Note: the PDK is modified. The flow below ran on IHP SG13G2 with a modified .lib file, in which the cells' delays, pin capacitances and power were randomly rescaled. The results are therefore not those of the original IHP SG13G2. The other PDK files (.lef, .gds, wire RC) are unchanged.

===== config.mk =====
export PLATFORM = ihp-sg13g2
export DESIGN_NAME = ram_burst_master
export DESIGN_NICKNAME = d
export VERILOG_FILES = /design/src/rtl/ram_burst_master_pkg.sv /design/src/rtl/ram_rd_fifo.sv /design/src/rtl/ram_burst_master.sv
export SDC_FILE = /design/constraint.sdc
export NUM_CORES = 1
export LEC_CHECK = 0
export BUFFER_PORTS_ARGS = -buffer_cell sg13g2_buf_2
export CAP_MARGIN = 20
export CORE_ASPECT_RATIO = 0.6
export CORE_MARGIN = 18
export CORE_UTILIZATION = 50
export CTS_CLUSTER_DIAMETER = 150
export DETAILED_ROUTE_END_ITERATION = 16
export LIB_FILES = /design/modified/sg13g2_stdcell_typ_1p20V_25C.lib
export PLACE_DENSITY = 0.83
export SLEW_MARGIN = 20
export SYNTH_ARGS = -nofsm -noshare
export SYNTH_HDL_FRONTEND = slang
export SYNTH_SLANG_ARGS = --single-unit

===== constraint.sdc =====
create_clock -name clk -period 2.5 [get_ports clk]
set_clock_uncertainty 0.15 [all_clocks]
set_input_delay 0.5 -clock clk [delete_from_list [all_inputs] [get_ports clk]]
set_output_delay 0.5 -clock clk [all_outputs]
set_load 0.03 [all_outputs]

===== src/rtl/ram_burst_master_pkg.sv =====
// Shared parameters and types for the RAM burst initiator and its read-return FIFO.
package ram_burst_master_pkg;

    localparam int DATA_WIDTH     = 8;
    localparam int ADDR_BUS_WIDTH = 8;
    localparam int LEN_WIDTH      = 4;
    localparam int MAX_MEM_LOC    = 2 ** ADDR_BUS_WIDTH;
    localparam int FIFO_DEPTH     = 3;
    localparam int CNT_WIDTH      = $clog2(FIFO_DEPTH + 1);
    localparam int PTR_WIDTH      = $clog2(FIFO_DEPTH);

    typedef enum logic [1:0] {
        IDLE,
        WRITE,
        READ,
        DRAIN
    } state_t;

    typedef struct packed {
        logic                  last;
        logic [DATA_WIDTH-1:0] data;
    } rd_beat_t;

endpackage


===== src/rtl/ram_rd_fifo.sv =====
// Three-entry FIFO carrying read beats (data plus end-of-burst flag) from the RAM to the read stream.
module ram_rd_fifo
    import ram_burst_master_pkg::*;
(
    input  logic                 clk,
    input  logic                 rst,
    input  logic                 push,
    input  rd_beat_t             push_beat,
    input  logic                 pop,
    output rd_beat_t             head,
    output logic                 empty,
    output logic [CNT_WIDTH-1:0] count
);

    rd_beat_t               mem [FIFO_DEPTH];
    logic [PTR_WIDTH-1:0]   wr_ptr;
    logic [PTR_WIDTH-1:0]   rd_ptr;
    logic                   do_push;
    logic                   do_pop;

    function automatic logic [PTR_WIDTH-1:0] next_ptr(input logic [PTR_WIDTH-1:0] p);
        return (p == PTR_WIDTH'(FIFO_DEPTH - 1)) ? '0 : p + PTR_WIDTH'(1);
    endfunction

    assign do_push = push && (count != CNT_WIDTH'(FIFO_DEPTH));
    assign do_pop  = pop && !empty;
    assign empty   = (count == '0);
    assign head    = mem[rd_ptr];

    // NOTE: the storage array is deliberately left out of reset; pointers and count alone decide which entries are valid.
    always_ff @(posedge clk) begin
        if (do_push) begin
            mem[wr_ptr] <= push_beat;
        end
    end

    always_ff @(posedge clk) begin
        if (rst) begin
            wr_ptr <= '0;
            rd_ptr <= '0;
            count  <= '0;
        end else begin
            if (do_push) wr_ptr <= next_ptr(wr_ptr);
            if (do_pop)  rd_ptr <= next_ptr(rd_ptr);
            case ({do_push, do_pop})
                2'b10:   count <= count + CNT_WIDTH'(1);
                2'b01:   count <= count - CNT_WIDTH'(1);
                default: ;
            endcase
        end
    end

endmodule


===== src/rtl/ram_burst_master.sv =====
// Burst initiator for the single-port synchronous RAM: write bursts from a valid/ready beat stream,
// read bursts returned through a small FIFO onto a valid/ready stream with backpressure.
module ram_burst_master
    import ram_burst_master_pkg::*;
(
    input  logic                      clk,
    input  logic                      rst,
    input  logic                      cmd_valid,
    output logic                      cmd_ready,
    input  logic                      cmd_write,
    input  logic [ADDR_BUS_WIDTH-1:0] cmd_addr,
    input  logic [LEN_WIDTH-1:0]      cmd_len,
    input  logic                      wr_valid,
    output logic                      wr_ready,
    input  logic [DATA_WIDTH-1:0]     wr_data,
    output logic                      rd_valid,
    input  logic                      rd_ready,
    output logic [DATA_WIDTH-1:0]     rd_data,
    output logic                      rd_last,
    output logic                      done,
    output logic                      ram_read_en,
    output logic                      ram_write_en,
    output logic [ADDR_BUS_WIDTH-1:0] ram_address_loc,
    output logic [DATA_WIDTH-1:0]     ram_data_inbit,
    input  logic [DATA_WIDTH-1:0]     ram_data_outbit
);

    state_t                    state;
    state_t                    state_next;
    logic [ADDR_BUS_WIDTH-1:0] cur_addr;
    logic [LEN_WIDTH-1:0]      beats_left;
    logic                      inflight;
    logic                      inflight_last;
    logic                      cmd_accept;
    logic                      wr_accept;
    logic                      rd_handoff;
    logic                      last_beat;
    logic                      fifo_empty;
    logic [CNT_WIDTH-1:0]      fifo_count;
    rd_beat_t                  push_beat;
    rd_beat_t                  head;

    assign cmd_accept = cmd_valid && cmd_ready;
    assign wr_accept  = wr_valid && wr_ready;
    assign rd_handoff = rd_valid && rd_ready;
    assign last_beat  = (beats_left == '0);

    always_comb begin
        state_next  = state;
        cmd_ready   = 1'b0;
        wr_ready    = 1'b0;
        ram_read_en = 1'b0;
        case (state)
            IDLE: begin
                cmd_ready = 1'b1;
                if (cmd_valid) state_next = cmd_write ? WRITE : READ;
            end
            WRITE: begin
                wr_ready = 1'b1;
                if (wr_valid && last_beat) state_next = IDLE;
            end
            READ: begin
                // Beats queued plus the one returning from the RAM must leave a free FIFO slot.
                ram_read_en = (3'(fifo_count) + 3'(inflight)) < 3'(FIFO_DEPTH);
                if (ram_read_en && last_beat) state_next = DRAIN;
            end
            DRAIN: begin
                if (rd_handoff && rd_last) state_next = IDLE;
            end
            default: state_next = IDLE;
        endcase
    end

    assign ram_write_en    = wr_accept;
    assign ram_address_loc = (ram_write_en || ram_read_en) ? cur_addr : '0;
    assign ram_data_inbit  = ram_write_en ? wr_data : '0;

    // NOTE: all state below uses non-blocking assignments so every register samples pre-edge values.
    always_ff @(posedge clk) begin
        if (rst) begin
            state         <= IDLE;
            cur_addr      <= '0;
            beats_left    <= '0;
            inflight      <= 1'b0;
            inflight_last <= 1'b0;
            done          <= 1'b0;
        end else begin
            state         <= state_next;
            inflight      <= ram_read_en;
            inflight_last <= ram_read_en && last_beat;
            done          <= (wr_accept && last_beat) || (rd_handoff && rd_last);
            if (cmd_accept) begin
                cur_addr   <= cmd_addr;
                beats_left <= cmd_len;
            end else if (ram_write_en || ram_read_en) begin
                cur_addr   <= cur_addr + ADDR_BUS_WIDTH'(1);
                beats_left <= beats_left - LEN_WIDTH'(1);
            end
        end
    end

    assign push_beat.last = inflight_last;
    assign push_beat.data = ram_data_outbit;

    ram_rd_fifo u_rd_fifo (
        .clk       (clk),
        .rst       (rst),
        .push      (inflight),
        .push_beat (push_beat),
        .pop       (rd_handoff),
        .head      (head),
        .empty     (fifo_empty),
        .count     (fifo_count)
    );

    assign rd_valid = !fifo_empty;
    assign rd_data  = head.data;
    assign rd_last  = head.last;

endmodule


===== ihp-sg13g2_excerpts/config.mk =====
# From ihp-sg13g2/config.mk (excerpt)
# A value set with ?= is a default, which the design's own settings replace.
export DONT_USE_CELLS += \
sg13g2_lgcp_1 \
sg13g2_sighold \
sg13g2_slgcp_1 \
sg13g2_dfrbp_2
export CORE_MARGIN ?= 17.5
export PLACE_DENSITY ?= 0.65
export MIN_ROUTING_LAYER    ?= Metal2
export MAX_ROUTING_LAYER    ?= Metal5

===== ihp-sg13g2_excerpts/tech.lef =====
# From ihp-sg13g2/lef/sg13g2_tech.lef (excerpt)
LAYER Metal2
  TYPE ROUTING ;
  DIRECTION VERTICAL ;
  PITCH 0.48 ;
  WIDTH 0.20 ;
END Metal2
LAYER Metal3
  TYPE ROUTING ;
  DIRECTION HORIZONTAL ;
  PITCH 0.42 ;
  WIDTH 0.20 ;
END Metal3
LAYER Metal4
  TYPE ROUTING ;
  DIRECTION VERTICAL ;
  PITCH 0.48 ;
  WIDTH 0.20 ;
END Metal4
LAYER Metal5
  TYPE ROUTING ;
  DIRECTION HORIZONTAL ;
  PITCH 0.42 ;
  WIDTH 0.20 ;
END Metal5
# From ihp-sg13g2/lef/sg13g2_stdcell.lef (excerpt)
SITE CoreSite
  CLASS CORE ;
  SIZE 0.48 BY 3.78 ;
END CoreSite

===== ihp-sg13g2_excerpts/setRC.tcl =====
# From ihp-sg13g2/setRC.tcl (excerpt)
# Resistance in kohm and capacitance in pF, per um of wire. Final timing uses extracted values instead.
set_layer_rc -layer Metal2 -resistance 2.53519E-03 -capacitance 1.69121E-04
set_layer_rc -layer Metal3 -resistance 1.54329E-03 -capacitance 1.82832E-04
set_layer_rc -layer Metal4 -resistance 6.31424E-04 -capacitance 1.66454E-04
set_layer_rc -layer Metal5 -resistance 6.84051E-04 -capacitance 8.57431E-05
set_wire_rc -signal -resistance 2.07259E-03 -capacitance 1.73072E-04
set_wire_rc -clock -resistance 2.48603E-03 -capacitance 1.44812E-04

===== ihp-sg13g2_excerpts/modified/cells.lib =====
/* Modified .lib (not the original IHP SG13G2 values) */
/* Excerpt of the modified library that the flow read. It holds, for a selection of cell families,
   the type with the most instances after synthesis (run 1). Some cells of the worst setup path
   after layout (run 1) are included. Delay tables are given for some arcs of that path, cut to the
   rows and columns near its slews and loads. Where several tables fit an arc's edges, the slowest
   sets its delay; tables that set no delay on this path are left out. The other tables are samples,
   cut to their first index points. Other cells, attributes and tables are omitted. */
/* /design/modified/sg13g2_stdcell_typ_1p20V_25C.lib (modified) */
library (sg13g2_stdcell_typ_1p20V_25C) {
  delay_model : table_lookup;
  capacitive_load_unit (1,pf);
  leakage_power_unit : "1pW";
  time_unit : "1ns";
  voltage_unit : "1V";
  nom_voltage : 1.2;
  power_lut_template (POWER_7x7ds1) {
    variable_1 : input_transition_time;
    variable_2 : total_output_net_capacitance;
  }
  lu_table_template (TIMING_DELAY_7x7ds1) {
    variable_1 : input_net_transition;
    variable_2 : total_output_net_capacitance;
  }
  power_lut_template (passive_POWER_7x1ds1) {
    variable_1 : input_transition_time;
  }
  cell (sg13g2_a21oi_1) {
    area : 9.072;
    cell_leakage_power : 170.571;
    pin (Y) {
      direction : "output";
      function : "!((A1*A2)+B1)";
      internal_power () {
        related_pin : "B1";
        rise_power (POWER_7x7ds1) {
          index_1 ("0.0186, 0.0966");
          index_2 ("0.001, 0.0234");
          values ( \
            "0.00321898, 0.00386123", \
            "0.00313366, 0.00350401" \
          );
        }
      }
    }
    pin (A1) {
      direction : "input";
      capacitance : 0.00319476;
    }
    pin (A2) {
      direction : "input";
      capacitance : 0.00323246;
    }
    pin (B1) {
      direction : "input";
      capacitance : 0.00305099;
    }
  }
  cell (sg13g2_a22oi_1) {
    area : 10.8486;
    pin (Y) {
      direction : "output";
      function : "!((A1*A2)+(B1*B2))";
      timing () {
        related_pin : "B1";
        timing_sense : negative_unate;
        timing_type : combinational;
        when : "(A1 * !A2)";
        cell_fall (TIMING_DELAY_7x7ds1) {
          index_1 ("0.174, 0.3294");
          index_2 ("0.001, 0.0234");
          values ( \
            "0.0783271, 0.195315", \
            "0.0988944, 0.245512" \
          );
        }
      }
    }
    pin (A1) {
      direction : "input";
      capacitance : 0.00328983;
    }
    pin (A2) {
      direction : "input";
      capacitance : 0.00328143;
    }
    pin (B1) {
      direction : "input";
      capacitance : 0.00322014;
    }
    pin (B2) {
      direction : "input";
      capacitance : 0.00319631;
    }
  }
  cell (sg13g2_and2_1) {
    area : 9.072;
    cell_leakage_power : 110.088;
    pin (X) {
      direction : "output";
      function : "(A*B)";
      timing () {
        related_pin : "A";
        timing_sense : positive_unate;
        timing_type : combinational;
        cell_rise (TIMING_DELAY_7x7ds1) {
          index_1 ("0.0186, 0.0966");
          index_2 ("0.001, 0.0234");
          values ( \
            "0.0888387, 0.18101", \
            "0.131973, 0.225448" \
          );
        }
      }
    }
    pin (A) {
      direction : "input";
      capacitance : 0.00287309;
    }
    pin (B) {
      direction : "input";
      capacitance : 0.00286582;
    }
  }
  cell (sg13g2_buf_1) {
    area : 7.2576;
    cell_leakage_power : 147.825;
    pin (X) {
      direction : "output";
      function : "A";
    }
    pin (A) {
      direction : "input";
      capacitance : 0.0028066;
    }
  }
  cell (sg13g2_buf_2) {
    area : 9.072;
    pin (X) {
      direction : "output";
      function : "A";
      timing () {
        related_pin : "A";
        timing_sense : positive_unate;
        timing_type : combinational;
        cell_rise (TIMING_DELAY_7x7ds1) {
          index_1 ("0.0186, 0.0966, 0.174");
          index_2 ("0.001, 0.0468");
          values ( \
            "0.0751315, 0.169111", \
            "0.125301, 0.220729", \
            "0.157762, 0.255175" \
          );
        }
      }
    }
    pin (A) {
      direction : "input";
      capacitance : 0.00324788;
    }
  }
  cell (sg13g2_dfrbpq_1) {
    area : 48.9888;
    cell_leakage_power : 413.518;
    pin (Q) {
      direction : "output";
      function : "IQ";
      timing () {
        related_pin : "CLK";
        timing_sense : non_unate;
        timing_type : rising_edge;
        cell_fall (TIMING_DELAY_7x7ds1) {
          index_1 ("0.0186, 0.0966, 0.174");
          index_2 ("0.001, 0.0234, 0.039");
          values ( \
            "0.152742, 0.207027, 0.241294", \
            "0.189975, 0.244384, 0.278787", \
            "0.215005, 0.269386, 0.303751" \
          );
        }
      }
    }
    pin (CLK) {
      direction : "input";
      capacitance : 0.00329592;
      internal_power () {
        rise_power (passive_POWER_7x1ds1) {
          index_1 ("0.0186, 0.0966");
          values ( \
            "0.0196633, 0.0189757" \
          );
        }
      }
    }
    pin (D) {
      direction : "input";
      capacitance : 0.00168935;
    }
    pin (RESET_B) {
      direction : "input";
      capacitance : 0.00605313;
    }
    ff (IQ,IQN) {
      clear : "RESET_B'";
      clocked_on : "CLK";
      next_state : "D";
    }
  }
  cell (sg13g2_inv_1) {
    area : 5.4432;
    cell_leakage_power : 107.735;
    pin (Y) {
      direction : "output";
      function : "!(A)";
      timing () {
        related_pin : "A";
        timing_sense : negative_unate;
        timing_type : combinational;
        cell_rise (TIMING_DELAY_7x7ds1) {
          index_1 ("0.0186, 0.0966");
          index_2 ("0.001, 0.0234, 0.039");
          values ( \
            "0.0238551, 0.0984804, 0.148639", \
            "0.0462067, 0.14776, 0.199917" \
          );
        }
      }
    }
    pin (A) {
      direction : "input";
      capacitance : 0.00369901;
    }
  }
  cell (sg13g2_mux2_1) {
    area : 18.144;
    cell_leakage_power : 214.315;
    pin (X) {
      direction : "output";
      function : "(!S*A0)+(S*A1)";
      timing () {
        related_pin : "A0";
        timing_sense : positive_unate;
        timing_type : combinational;
        cell_rise (TIMING_DELAY_7x7ds1) {
          index_1 ("0.0186, 0.0966, 0.174");
          index_2 ("0.001, 0.0234");
          values ( \
            "0.116644, 0.220909", \
            "0.169077, 0.273834", \
            "0.204757, 0.310833" \
          );
        }
      }
      internal_power () {
        related_pin : "S";
        rise_power (POWER_7x7ds1) {
          index_1 ("0.0186, 0.0966");
          index_2 ("0.001, 0.0234, 0.039");
          values ( \
            "0.00862293, 0.0089845, 0.00901063", \
            "0.00853616, 0.00887939, 0.00893487" \
          );
        }
      }
    }
    pin (A0) {
      direction : "input";
      capacitance : 0.00336447;
    }
    pin (A1) {
      direction : "input";
      capacitance : 0.00349038;
    }
    pin (S) {
      direction : "input";
      capacitance : 0.00611088;
    }
  }
  cell (sg13g2_nand2_1) {
    area : 7.2576;
    cell_leakage_power : 102.369;
    pin (Y) {
      direction : "output";
      function : "!(A*B)";
      timing () {
        related_pin : "A";
        timing_sense : negative_unate;
        timing_type : combinational;
        cell_rise (TIMING_DELAY_7x7ds1) {
          index_1 ("0.0186, 0.0966, 0.174");
          index_2 ("0.001, 0.0234, 0.039");
          values ( \
            "0.0222636, 0.0851231, 0.127494", \
            "0.0428315, 0.126923, 0.170805", \
            "0.0530957, 0.160042, 0.209165" \
          );
        }
      }
    }
    pin (A) {
      direction : "input";
      capacitance : 0.00323224;
    }
    pin (B) {
      direction : "input";
      capacitance : 0.00333549;
    }
  }
  cell (sg13g2_nor2_1) {
    area : 7.2576;
    pin (Y) {
      direction : "output";
      function : "!(A+B)";
      timing () {
        related_pin : "B";
        timing_sense : negative_unate;
        timing_type : combinational;
        cell_rise (TIMING_DELAY_7x7ds1) {
          index_1 ("0.0186, 0.0966, 0.174");
          index_2 ("0.001, 0.0234");
          values ( \
            "0.0404058, 0.191388", \
            "0.0664829, 0.231634", \
            "0.0805686, 0.269552" \
          );
        }
      }
    }
    pin (A) {
      direction : "input";
      capacitance : 0.00370963;
    }
    pin (B) {
      direction : "input";
      capacitance : 0.00356125;
    }
  }
  cell (sg13g2_nor2b_1) {
    area : 9.072;
    cell_leakage_power : 125.048;
    pin (Y) {
      direction : "output";
      function : "!(A+!B_N)";
    }
    pin (A) {
      direction : "input";
      capacitance : 0.00356665;
    }
    pin (B_N) {
      direction : "input";
      capacitance : 0.00276443;
    }
  }
  cell (sg13g2_o21ai_1) {
    area : 9.072;
    cell_leakage_power : 207.69;
    pin (Y) {
      direction : "output";
      function : "!((A1+A2)*B1)";
      timing () {
        related_pin : "A1";
        timing_sense : negative_unate;
        timing_type : combinational;
        cell_rise (TIMING_DELAY_7x7ds1) {
          index_1 ("0.0186, 0.0966");
          index_2 ("0.001, 0.0234");
          values ( \
            "0.090236, 0.301896", \
            "0.12872, 0.345643" \
          );
        }
      }
    }
    pin (A1) {
      direction : "input";
      capacitance : 0.00354013;
    }
    pin (A2) {
      direction : "input";
      capacitance : 0.00350763;
    }
    pin (B1) {
      direction : "input";
      capacitance : 0.00337011;
    }
  }
  cell (sg13g2_or2_1) {
    area : 9.072;
    cell_leakage_power : 113.746;
    pin (X) {
      direction : "output";
      function : "(A+B)";
      timing () {
        related_pin : "A";
        timing_sense : positive_unate;
        timing_type : combinational;
        cell_rise (TIMING_DELAY_7x7ds1) {
          index_1 ("0.0186, 0.0966, 0.174");
          index_2 ("0.001, 0.0234, 0.039");
          values ( \
            "0.0715857, 0.155373, 0.210533", \
            "0.118784, 0.203236, 0.258463", \
            "0.149221, 0.234777, 0.289952" \
          );
        }
      }
    }
    pin (A) {
      direction : "input";
      capacitance : 0.00333281;
    }
    pin (B) {
      direction : "input";
      capacitance : 0.00310111;
    }
  }
  cell (sg13g2_tiehi) {
    area : 7.2576;
    cell_leakage_power : 47.0335;
    pin (L_HI) {
      direction : "output";
      function : "1";
    }
  }
  cell (sg13g2_xnor2_1) {
    area : 14.5152;
    cell_leakage_power : 210.348;
    pin (Y) {
      direction : "output";
      function : "!(A^B)";
      timing () {
        related_pin : "A";
        timing_sense : non_unate;
        timing_type : combinational;
        cell_rise (TIMING_DELAY_7x7ds1) {
          index_1 ("0.0186, 0.0966, 0.174");
          index_2 ("0.001, 0.0234");
          values ( \
            "0.0614676, 0.210649", \
            "0.0925897, 0.246999", \
            "0.111923, 0.278395" \
          );
        }
      }
    }
    pin (A) {
      direction : "input";
      capacitance : 0.00652128;
    }
    pin (B) {
      direction : "input";
      capacitance : 0.00590244;
    }
  }
}

Results with the modified .lib:
# The excerpt's cells in the synthesized netlist (run 1)
synth_cell_usage:
  columns: ["cell_type", "n", "total_area_um2"]
  rows:
  - ["dfrbpq_1", 52, 2547.4]
  - ["mux2_1", 29, 526.2]
  - ["a21oi_1", 25, 226.8]
  - ["o21ai_1", 24, 217.7]
  - ["nand2_1", 20, 145.2]
  - ["nor2b_1", 18, 163.3]
  - ["nor2_1", 11, 79.8]
  - ["and2_1", 10, 90.7]
  - ["inv_1", 8, 43.5]
  - ["xnor2_1", 7, 101.6]
  - ["buf_1", 4, 29.0]
  - ["buf_2", 2, 18.1]
  - ["or2_1", 2, 18.1]
  - ["a22oi_1", 1, 10.8]
  - ["tiehi", 1, 7.3]
  - ["types not in the excerpt (16)", 36, 437.3]
  - ["total", 250, 4663.0]

# Slew, load and delay along the final worst setup path (run 1)
# Extracted parasitics: loads include the wires, and delays are computed at the effective capacitance, not at the whole load.
layout_launch:
  path_kind: "register to output"
  launch_clk_at_ns: 0.3412
layout_path_arcs:
  columns: ["cell_type", "arc", "edges", "input_wire_delay_ns", "input_transition_ns", "fanout", "output_load_pF", "arc_delay_ns"]
  rows:
  - ["dfrbpq_1", "CLK -> Q", "rise -> fall", 0.0000, 0.0665, 5, 0.0267, 0.2370]
  - ["o21ai_1", "A1 -> Y", "fall -> rise", 0.0003, 0.0865, 2, 0.0132, 0.2411]
  - ["a22oi_1", "B1 -> Y", "rise -> fall", 0.0002, 0.2192, 4, 0.0195, 0.1881]
  - ["buf_2", "A -> X", "fall -> fall", 0.0002, 0.1508, 8, 0.0443, 0.2333]
  - ["nor2_1", "B -> Y", "fall -> rise", 0.0008, 0.1106, 1, 0.0050, 0.0993]
  - ["buf_2", "A -> X", "rise -> rise", 0.0000, 0.0838, 1, 0.0329, 0.1828]
layout_path_end:
  t_arrival_ns: 1.5249
  required_time_ns: 1.8500
  setup_slack_ns: 0.3251

Results with the modified .lib:
==> impl_results.md, run 1 <==
* Mean Syn Cell Area at 18.7 sq um
* Vias in the first global route at between 2,000 and 2,500
* Min Hold Slack at 0.199 ns
* Worst-path cell chain: o21ai_1 -> a22oi_1 -> buf_2 -> nor2_1 -> buf_2
* Commonest non-fill, non-tap cells in the layout: buf_2, dfrbpq_1, tiehi
* Overflow after GRT at 0
* Worst Setup End Kind: primary output
* Final worst slack at roughly 0.33 ns
* Register area share after synthesis at 0.546
* CTS resizes at 0
* Row cnt at 19
* CTS tree: built
* Worst rel slew slack at 0.834
* R2R Setup Slk at between 0.6 and 0.7 ns
* Setup violators final at 0
* Layout Utilization at 0.645
* Commonest non-fill, non-tap cell in the layout: buf_2
* Compound-Gate Fraction of Synth Area at 0.101
* Tightest Hold Check Type: in -> reg
* Avg WL per Cell at roughly 23 um
* Post-DP HPWL at 7.05 mm
* End of the worst hold path: cur_addr[0]$_SDFFE_PP0P_
* Sequential Area at 2550 sq um
* PwrDens at between 600 and 700 nW/um^2
* Vias per cell at ~5.3
* Multi-input logic area at between 1500 and 2000 sq um
* CP Data Required Time at ~1.9 ns
* Starting Density at 0.522
* Fmax at 460 MHz
* Post-CTS Hold Buffers at 0
* IO buf count at 64
* Drt total wl at approximately 8.6 mm
* Startpoint Class: flop
* Worst r2r src: u_rd_fifo.count[0]$_SDFFE_PP0P_
* Max Slew Vio Count at 0
* Die Span Y at between 100 and 150 um
* # Post-CTS Setup Buffers at 0
* Number of remaining DRC errors at 0
* Crit path arrival time at 1.52 ns
* H-tree depth at 3
* GPL Wtd Cong at ~0.53
* GRT Overall Usage at 0.0673
* Final period util at 0.870
* Most used cell, CP: buf_2
* Largest family of logic cells by synthesized area: simple AND/OR/NAND/NOR gates
* Max FO, Critical Path at 8
* VDD IR max at approximately 5.8 mV
* Pin count of the biggest net entering global routing at 9
* Die area at ~18,000 sq um
* CP max stage delay at between 0.2 and 0.25 ns
* Mapped cell area at 4660 sq um
* Hold path start: cmd_addr[0]
* Remaining antenna violation count after routing at 0
* Total number of vias at between 2,000 and 2,500
* Mux share of post-synthesis cell area at 0.113
* Initial DRC Count at between 90 and 100
* Area growth syn-to-layout at 23.6%
* Taps Inserted at 0
* DR pass1 iterations at 4
* Worst Tran Pin Value at around 0.42 ns
* Num CTS Buffers at 9
* Initial antenna violation count at 0
* Register bit total from synthesis at 52
* Yosys warning count at 1
* Io pins at 65
* Clock period minus worst slack at 2.17 ns
* R2r endpoint: beats_left[3]$_SDFFE_PP0P_
* Slowest-stage cell, CP: dfrbpq_1
* Setup Total Neg Slack at 0 ns
* Simple-gate area share of the yosys netlist at 0.175
* Max Cap Violations at 0
* Crit path kind: reg -> out
* Deepest clock path buffer count at 2
* Die Span X at around 160 um
* Final nets at 415
* First-pass GRT wire length at around 14 mm
* Cells after Synth at 250
* Share of cells above drive strength 1 at 0.225
* Final Hold Viols at 0
* Fillers at around 450
* Clock latency on the worst-skew pair at ~0.35 ns
* Clock root cell: buf_4
* Worst hold path cell count at 3
* Diodes inserted at 0
* FF-to-FF path depth at 7
* Sink Count at 52
* Unique masters post-synth at 31
* Unrepaired setup endpoints after global routing: no
* Worst-path clk slew at around 0.07 ns
* Worst slack, placed at approximately 0.54 ns
* Design area at 5760 sq um
* Leak pwr at between 200 and 250 nW
* Status: complete, no violations
* Max-fanout violation count at 0
* Core ar. at a little under 9000 sq um
* Xor-xnor portion of the synthesized cell area at 0.0249
* Dpl cell area at ~5600 sq um
## per-layer routing
layer / part of all wire / up-vias / track usage / wire length, um
Metal3: 0.43 / 20 / 0.110 / 3730
Metal2: 0.56 / 905 / 0.166 / 4820
Metal4: 0.010 / 0 / 0 / 87
Metal1: - / 1111 / - / -
Metal5: 0 / - / 0 / 0
## sequential cells by signal, summed over array words and instances, names as in the netlist, named ones only
signal,cells
inflight_last,1
inflight,1
u_rd_fifo.wr_ptr,2
u_rd_fifo.count,2
u_rd_fifo.rd_ptr,2
u_rd_fifo.mem,27
done,1
cur_addr,8
state,2
beats_left,4
## report_power, final
group          switching [mW]  internal (mW)  total (mW)
combinational           0.285          0.290       0.576
clock                   0.192          0.276       0.468
sequential             0.0779           2.38        2.46
total                   0.555           2.95        3.50
## worst max path at each step
stage,start,endpoint,slack [ns]
after floorplan,state[0]$_SDFFE_PP0P_,ram_data_inbit[0],0.67
after global placement,wr_valid,ram_data_inbit[0],0.59
after detailed placement,wr_valid,ram_data_inbit[4],0.54
after CTS,state[0]$_SDFFE_PP0P_,ram_data_inbit[4],0.30
after global routing,state[0]$_SDFFE_PP0P_,ram_data_inbit[1],0.12
final,u_rd_fifo.count[0]$_SDFFE_PP0P_,ram_address_loc[2],0.33
## cell families after synthesis
family	after synthesis
xor+xnor	8
simple gates	90
buf+inv	19
mux	29
compound gates	51
flops	52
other cells	1
## through the flow
step	std cells	total power, mW
after floorplan	301	2.88
after global routing	383	3.60
after global placement	370	3.05
after detailed placement	370	3.08
final	383	3.50
after CTS	383	3.52
## worst max-delay path, delay by kind of cell, from the launching register on
family	cells	cell delay, ns
AO/OA/AOI/OAI	2	0.43
buffers and inverters	2	0.41
flip-flops	1	0.24
AND/OR/NAND/NOR	1	0.10
## cell type report
type,count,share of cell area
Clock buffer,13,0.0290
Inverter,8,0.00756
Multi-Input combinational cell,178,0.334
Sequential cell,52,0.442
Tie cell,52,0.0655
Timing Repair Buffer,80,0.122
## cell usage after synthesis
master	instances	share of area
a21oi_1	25	0.049
a221oi_1	1	0.0031
a22oi_1	1	0.0023
and2_1	10	0.019
buf_1	4	0.0062
buf_2	2	0.0039
buf_4	3	0.0093
buf_8	2	0.010
dfrbpq_1	52	0.55
inv_1	8	0.0093
mux2_1	29	0.11
nand2_1	20	0.031
nand2_2	1	0.0023
nand2b_1	2	0.0039
nand2b_2	1	0.0031
nand3b_1	1	0.0027
nand4_1	2	0.0047
nor2_1	11	0.017
nor2_2	1	0.0023
nor2b_1	18	0.035
nor2b_2	1	0.0027
nor3_1	13	0.025
nor3_2	3	0.011
nor4_1	2	0.0047
o21ai_1	24	0.047
or2_1	2	0.0039
or3_1	1	0.0027
or4_1	1	0.0031
tiehi	1	0.0016
xnor2_1	7	0.022
xor2_1	1	0.0031
(Power assumes the default switching activity.)
==> inputs of run 2 (changes only) <==
CORE_UTILIZATION = 25   (was 50)
PLACE_DENSITY = 0.5   (was 0.83)
clock period = 2.8 ns   (was 2.5 ns; I/O delays follow)
Results with the modified .lib:
==> run 2 against run 1 <==
Combinational power shrank 12%. Final area grew 1.4%. Worst setup slack gained 0.19 ns. Register-to-register slack gained 0.27 ns. Worst hold slack lost 0.0074 ns. First-iteration DRC count shrank 23%. Sequential power shrank 11%. Non-clock buffer count is the same. Largest cell class unchanged. Largest power group unchanged. Highest routed layer unchanged.
==> impl_results.md, run 2 (synthesized netlist as in run 1, its figures left out) <==
* Status: complete, no violations
* Share of cells above drive strength 1 at 0.222 (-0.00261)
* Largest registers: u_rd_fifo.mem: 27 flops, cur_addr: 8 flops, beats_left: 4 flops
* Stages on worst setup path at 5 (unchanged)
* Unrepaired setup endpoints after global routing: no
* Setup Total Neg Slack at 0 ns (unchanged)
* GPL Wtd Cong at 0.486 (-8.2%)
* Remaining antenna violation count after routing at 0 (unchanged)
* Sequential share of power at 0.654 (-0.048)
* Post-DP HPWL at 6.97 mm (-1.1%)
* Overflow after GRT at 0 (unchanged)
* Number of remaining DRC errors at 0 (unchanged)
* Max Cap Violations at 0 (unchanged)
* Deepest clock path buffer count at 2 (unchanged)
* Tightest Hold Check Type: reg -> reg
* Io pins at 65 (unchanged)
* Worst hold path cell count at 2 (-1)
* Setup violators final at 0 (unchanged)
* H-tree depth at 3 (unchanged)
* Vias in the first global route at 2,119 (-2.5%)
* Total number of vias at 1,952 (-4.1%)
* Design area at 5840 sq um (+1.4%)
* Clock latency on the worst-skew pair at 0.27 ns (-0.08 ns)
* # Post-CTS Setup Buffers at 0 (unchanged)
* Max Slew Vio Count at 0 (unchanged)
* NetSw at 522 uW (-5.9%)
* Worst-path cell chain: o21ai_1 -> a22oi_1 -> buf_1 -> nor2b_1 -> buf_2
* Starting Density at 0.260 (-0.262)
* Worst Setup End Kind: primary output
* Gate power share at 0.150 (-0.014)
* Area growth syn-to-layout at 25.3%
* R2r endpoint: cur_addr[4]$_SDFFE_PP0P_
* CP Capture Point: ram_address_loc[6]
* Internal at 2.84 mW (-3.6%)
* Drt total wl at 8.67 mm (+0.41%)
* Final Hold Viols at 0 (unchanged)
* Row cnt at 27 (+8)
* Max FFs per register at 27 (unchanged)
* Clock root cell: buf_8
* Sw frac at 0.155 (-0.00317)
* CTS tree: built
* Commonest non-fill, non-tap cell in the layout: buf_2
* Crit path arrival time at 1.57 ns (+0.05 ns)
* Min Hold Slack at 0.191 ns (-0.00738 ns)
* Taps Inserted at 0 (unchanged)
* First-pass GRT wire length at 13.8 mm (+2.0%)
* Die Span Y at 142 um (+28%)
* CP Data Required Time at 2.09 ns (+0.24 ns)
* Max-fanout violation count at 0 (unchanged)
* Max FO, Critical Path at 8 (unchanged)
* Clock period minus worst slack at around 2.3 ns
* FF-to-FF path depth at 7 (unchanged)
* GRT Overall Usage at 0.0412 (-0.0261)
* Num CTS Buffers at 9 (unchanged)
* Startpoint Class: flop
* Initial antenna violation count at 0 (unchanged)
* Vias per cell at 5.10 (-4.1%)
* Sink Count at 52 (unchanged)
* Leak pwr at 649 nW (+220%)
* Initial DRC Count at 71 (-23%)
* CP Buf/Inv Count at 2 (unchanged)
* Worst r2r src: u_rd_fifo.count[0]$_SDFFE_PP0P_
* IO buf count at 64 (unchanged)
* CTS resizes at 0 (unchanged)
* Worst rel slew slack at 0.831 (-0.00270)
* Hold path start: u_rd_fifo.wr_ptr[1]$_SDFFE_PP0P_
* Crit-path leading delay family: compound AO/OA/AOI/OAI gates
* Top reg by flops: u_rd_fifo.mem
* Clock network fraction of design power at 0.195 (+0.061)
* Crit path kind: reg -> out
* CP max stage delay at 0.33 ns (+0.09 ns)
* Final nets at 415 (unchanged)
* Dpl cell area at 5590 sq um (about the same)
* Crit path launch: u_rd_fifo.count[0]$_SDFFE_PP0P_
* Pin count of the biggest net entering global routing at 9 (unchanged)
* Diodes inserted at 0 (unchanged)
* Commonest non-fill, non-tap cells in the layout: buf_2, dfrbpq_1, tiehi
* Worst Tran Pin Value at 0.424 ns (+0.00676 ns)
* VDD IR max at 5.35 mV (-7.1%)
* PwrDens at 576 nW/um^2 (-5.2%)
* DR pass1 iterations at 4 (unchanged)
* Layout Utilization at 0.326 (-0.320)
* Avg WL per Cell at 22.6 um (+0.41%)
* Fmax at 438 MHz
* Worst-path clk slew at 0.05 ns (-0.02 ns)
* R2R Setup Slk at 0.90 ns (+0.27 ns)
* Core ar. at 17,900 sq um (+100%)
* Die area at 30,100 sq um (+69%)
* Post-CTS Hold Buffers at 0 (unchanged)
* Slowest-stage cell, CP: a22oi_1
* Final period util at 0.815
* Die Span X at 212 um (+32%)
-- run 2: changes by cell type in the layout (fill, tap and decap cells not counted) --
cell,previous run,this run
buf_2,70,69
buf_4,9,0
buf_1,14,15
buf_8,0,9
-- run 2: how the worst min path moves through the flow --
stage	end	slack [ns]
6_report	u_rd_fifo.wr_ptr[1]$_SDFFE_PP0P_	0.19
4_1_cts	u_rd_fifo.wr_ptr[1]$_SDFFE_PP0P_	0.20
5_1_grt	u_rd_fifo.wr_ptr[1]$_SDFFE_PP0P_	0.22
3_5_place_dp	u_rd_fifo.wr_ptr[0]$_SDFFE_PP0P_	0.18
2_1_floorplan	u_rd_fifo.wr_ptr[1]$_SDFFE_PP0P_	0.15
3_3_place_gp	u_rd_fifo.wr_ptr[1]$_SDFFE_PP0P_	0.17
-- run 2: worst reg2reg max path, stage delays in order (launching register included) --
cell      delay (ns)
dfrbpq_1        0.22
o21ai_1         0.22
a22oi_1         0.27
buf_1           0.27
buf_1           0.21
nor3_2          0.20
a221oi_1        0.11
nor3_1          0.12
-- run 2: cell type report --
| cell class | instances | area [sq um] |
|---|---|---|
| clock buffer | 13 | 249 |
| fill | 1201 | 12100 |
| timing repair buffer | 80 | 699 |
| inverter | 8 | 43.5 |
| tie | 52 | 377 |
| sequential | 52 | 2550 |
| multi-input combinational | 178 | 1930 |
-- run 2: power by group through the flow --
stage	Clock (mW)	Sequential, mW	Combinational (mW)
2_1_floorplan	0	2.21	0.359
3_3_place_gp	0	2.23	0.510
3_5_place_dp	0	2.23	0.511
4_1_cts	0.676	2.20	0.514
5_1_grt	0.706	2.21	0.554
6_report	0.657	2.20	0.506
-- run 2: metal layers --
layer,wire length [um],up-vias,GRT usage
Metal4,44,0,0
Metal3,3960,14,0.0674
Metal5,0,-,0
Metal1,-,1107,-
Metal2,4670,831,0.102
-- run 2: stage by stage --
stage | power [mW] | setup WS (ns) | std cells
6_report | 3.36 | 0.518 | 383
5_1_grt | 3.47 | 0.320 | 383
4_1_cts | 3.39 | 0.473 | 383
3_5_place_dp | 2.74 | 0.568 | 370
3_3_place_gp | 2.74 | 0.611 | 370
2_1_floorplan | 2.57 | 0.912 | 301
==> inputs of run 3 (changes only) <==
PLACE_DENSITY = 0.52   (was 0.5)
clock period = 2 ns   (was 2.8 ns; I/O delays follow)
Results with the modified .lib:
==> run 3 against run 2 <==
Die area is the same. Cell count grew 2.3%. Count of clock-buffer cells in the layout is the same. Via count grew 3.2%. Utilization grew 0.88 points. Worst setup slack lost 0.44 ns. Non-clock buffer count grew 9. Critical path type unchanged.
==> impl_results.md, run 3 (synthesized netlist as in run 1, its figures left out) <==
* Area growth syn-to-layout at 28.7%
* DR pass1 iterations at 4 (unchanged)
* Top reg by flops: u_rd_fifo.mem
* CTS tree: built
* Commonest non-fill, non-tap cell in the layout: buf_2
* Crit path arrival time at 1.37 ns (-0.20 ns)
* Worst Setup End Kind: primary output
* Max FO, Critical Path at 5 (-3)
* Setup Total Neg Slack at 0 ns (unchanged)
* Core ar. at 17,900 sq um (unchanged)
* Vias in the first global route at 2,147 (+1.3%)
* Layout Utilization at 0.335 (+0.00880)
* Leak pwr at 645 nW (-0.57%)
* Pin count of the biggest net entering global routing at 9 (unchanged)
* Final Hold Viols at 0 (unchanged)
* First-pass GRT wire length at 13.8 mm (+0.21%)
* Unrepaired setup endpoints after global routing: yes
* Number of remaining DRC errors at 0 (unchanged)
* Initial antenna violation count at 0 (unchanged)
* H-tree depth at 3 (unchanged)
* Sink Count at 52 (unchanged)
* VDD IR max at 5.84 mV (+9.1%)
* Clock period minus worst slack at between 1.5 and 2 ns
* Dpl cell area at 5630 sq um (+0.65%)
* Worst rel slew slack at 0.855 (+0.0239)
* DP Cell Count at 370 (unchanged)
* Non-filler cells, final at 392 (+2.3%)
* Post-DP HPWL at 7.08 mm (+1.6%)
* Worst-path clk slew at 0.04 ns (about the same)
* Final nets at 424 (+2.2%)
* Largest registers: u_rd_fifo.mem: 27 flops, cur_addr: 8 flops, beats_left: 4 flops
* R2R Setup Slk at 0.20 ns (-0.70 ns)
* Drt total wl at 8.98 mm (+3.5%)
* Vias per cell at 5.14 (+0.81%)
* Setup violators final at 0 (unchanged)
* Initial DRC Count at 78 (+9.9%)
* Die Span X at 212 um (unchanged)
* PwrDens at 793 nW/um^2 (+38%)
* Max FFs per register at 27 (unchanged)
* Total number of vias at 2,014 (+3.2%)
* Deepest clock path buffer count at 2 (unchanged)
* GPL Wtd Cong at 0.467 (-3.9%)
* Commonest non-fill, non-tap cells in the layout: buf_2, tiehi, dfrbpq_1
* Num CTS Buffers at 9 (unchanged)
* Remaining antenna violation count after routing at 0 (unchanged)
* Row cnt at 27 (unchanged)
* Max Cap Violations at 0 (unchanged)
* Tightest Hold Check Type: in -> reg
* Max Slew Vio Count at 0 (unchanged)
* GRT Overall Usage at 0.0404 (-0.000816)
* Die area at 30,100 sq um (unchanged)
* Avg WL per Cell at 22.9 um (+1.1%)
* Starting Density at 0.260 (unchanged)
* Max-fanout violation count at 0 (unchanged)
* Worst Tran Pin Value at 0.364 ns (-0.0599 ns)
* Startpoint Class: flop
* Die Span Y at 142 um (unchanged)
* Final period util at 0.960
* Share of cells above drive strength 1 at 0.247 (+0.0255)
* Design area at 6000 sq um (+2.7%)
* IO buf count at 64 (unchanged)
* Clock root cell: buf_8
* Min Hold Slack at 0.182 ns (-0.00989 ns)
* Io pins at 65 (unchanged)
* Clock latency on the worst-skew pair at 0.26 ns (about the same)
* Diodes inserted at 0 (unchanged)
* Fmax at 521 MHz
* Status: complete, no violations
* Taps Inserted at 0 (unchanged)
* Crit path kind: reg -> out
* Overflow after GRT at 0 (unchanged)
* CP Data Required Time at 1.45 ns (-0.64 ns)
[run 3: cell types whose count changed in the layout (fill, tap and decap cells not counted), sizes merged]
| cell | delta |
|---|---|
| buf | +9 |
[run 3: worst paths after layout]
| check | start | endpoint | depth (start not counted) |
|---|---|---|---|
| min reg2reg | u_rd_fifo.wr_ptr[1]$_SDFFE_PP0P_ | u_rd_fifo.wr_ptr[1]$_SDFFE_PP0P_ | 2 |
| min | cmd_len[0] | beats_left[0]$_SDFFE_PP0P_ | 3 |
| max | u_rd_fifo.count[0]$_SDFFE_PP0P_ | ram_address_loc[0] | 5 |
| max reg2reg | u_rd_fifo.count[0]$_SDFFE_PP0P_ | beats_left[3]$_SDFFE_PP0P_ | 8 |
[run 3: final cells by class]
cell class | count | area (sq um)
Multi-Input combinational cell | 178 | 1940
Timing Repair Buffer | 89 | 836
Clock buffer | 13 | 249
Sequential cell | 52 | 2550
Tie cell | 52 | 377
Fill cell | 1181 | 11900
Inverter | 8 | 43.5
[run 3: what timing repair did]
| item | 4_1_cts | 5_1_grt |
|---|---|---|
| setup endpoints to repair | 12 | 15 |
| gates resized for setup | 2 | 9 |
| hold buffers | 0 | 0 |
| pin swaps | 1 | 2 |
| setup buffers | 4 | 5 |
[run 3: per-layer routing]
layer	vias to the layer above	global-route usage	wire length, um
Metal5	-	0	0
Metal1	1128	-	-
Metal3	9	0.0702	4130
Metal4	0	0	31
Metal2	877	0.0942	4820
[run 3: where the power goes]
part / switching (mW) / internal, mW / total (mW)
Sequential: 0.0895 / 2.99 / 3.08
Combinational: 0.360 / 0.402 / 0.762
Clock: 0.290 / 0.625 / 0.915
[run 3: worst max-delay path, cell delays in order (launching register included)]
cell and delay (ns):
dfrbpq_2 0.20, o21ai_1 0.19, a22oi_1 0.25, buf_1 0.18
nor2b_2 0.12, buf_8 0.16
[run 3: metrics by stage]
step / power (mW) / setup WS, ns
final: 4.76 / 0.0796
after global routing: 4.91 / -0.0445
after CTS: 4.77 / 0.0101
after detailed placement: 3.84 / 0.193
after global placement: 3.84 / 0.223
after floorplan: 3.60 / 0.272
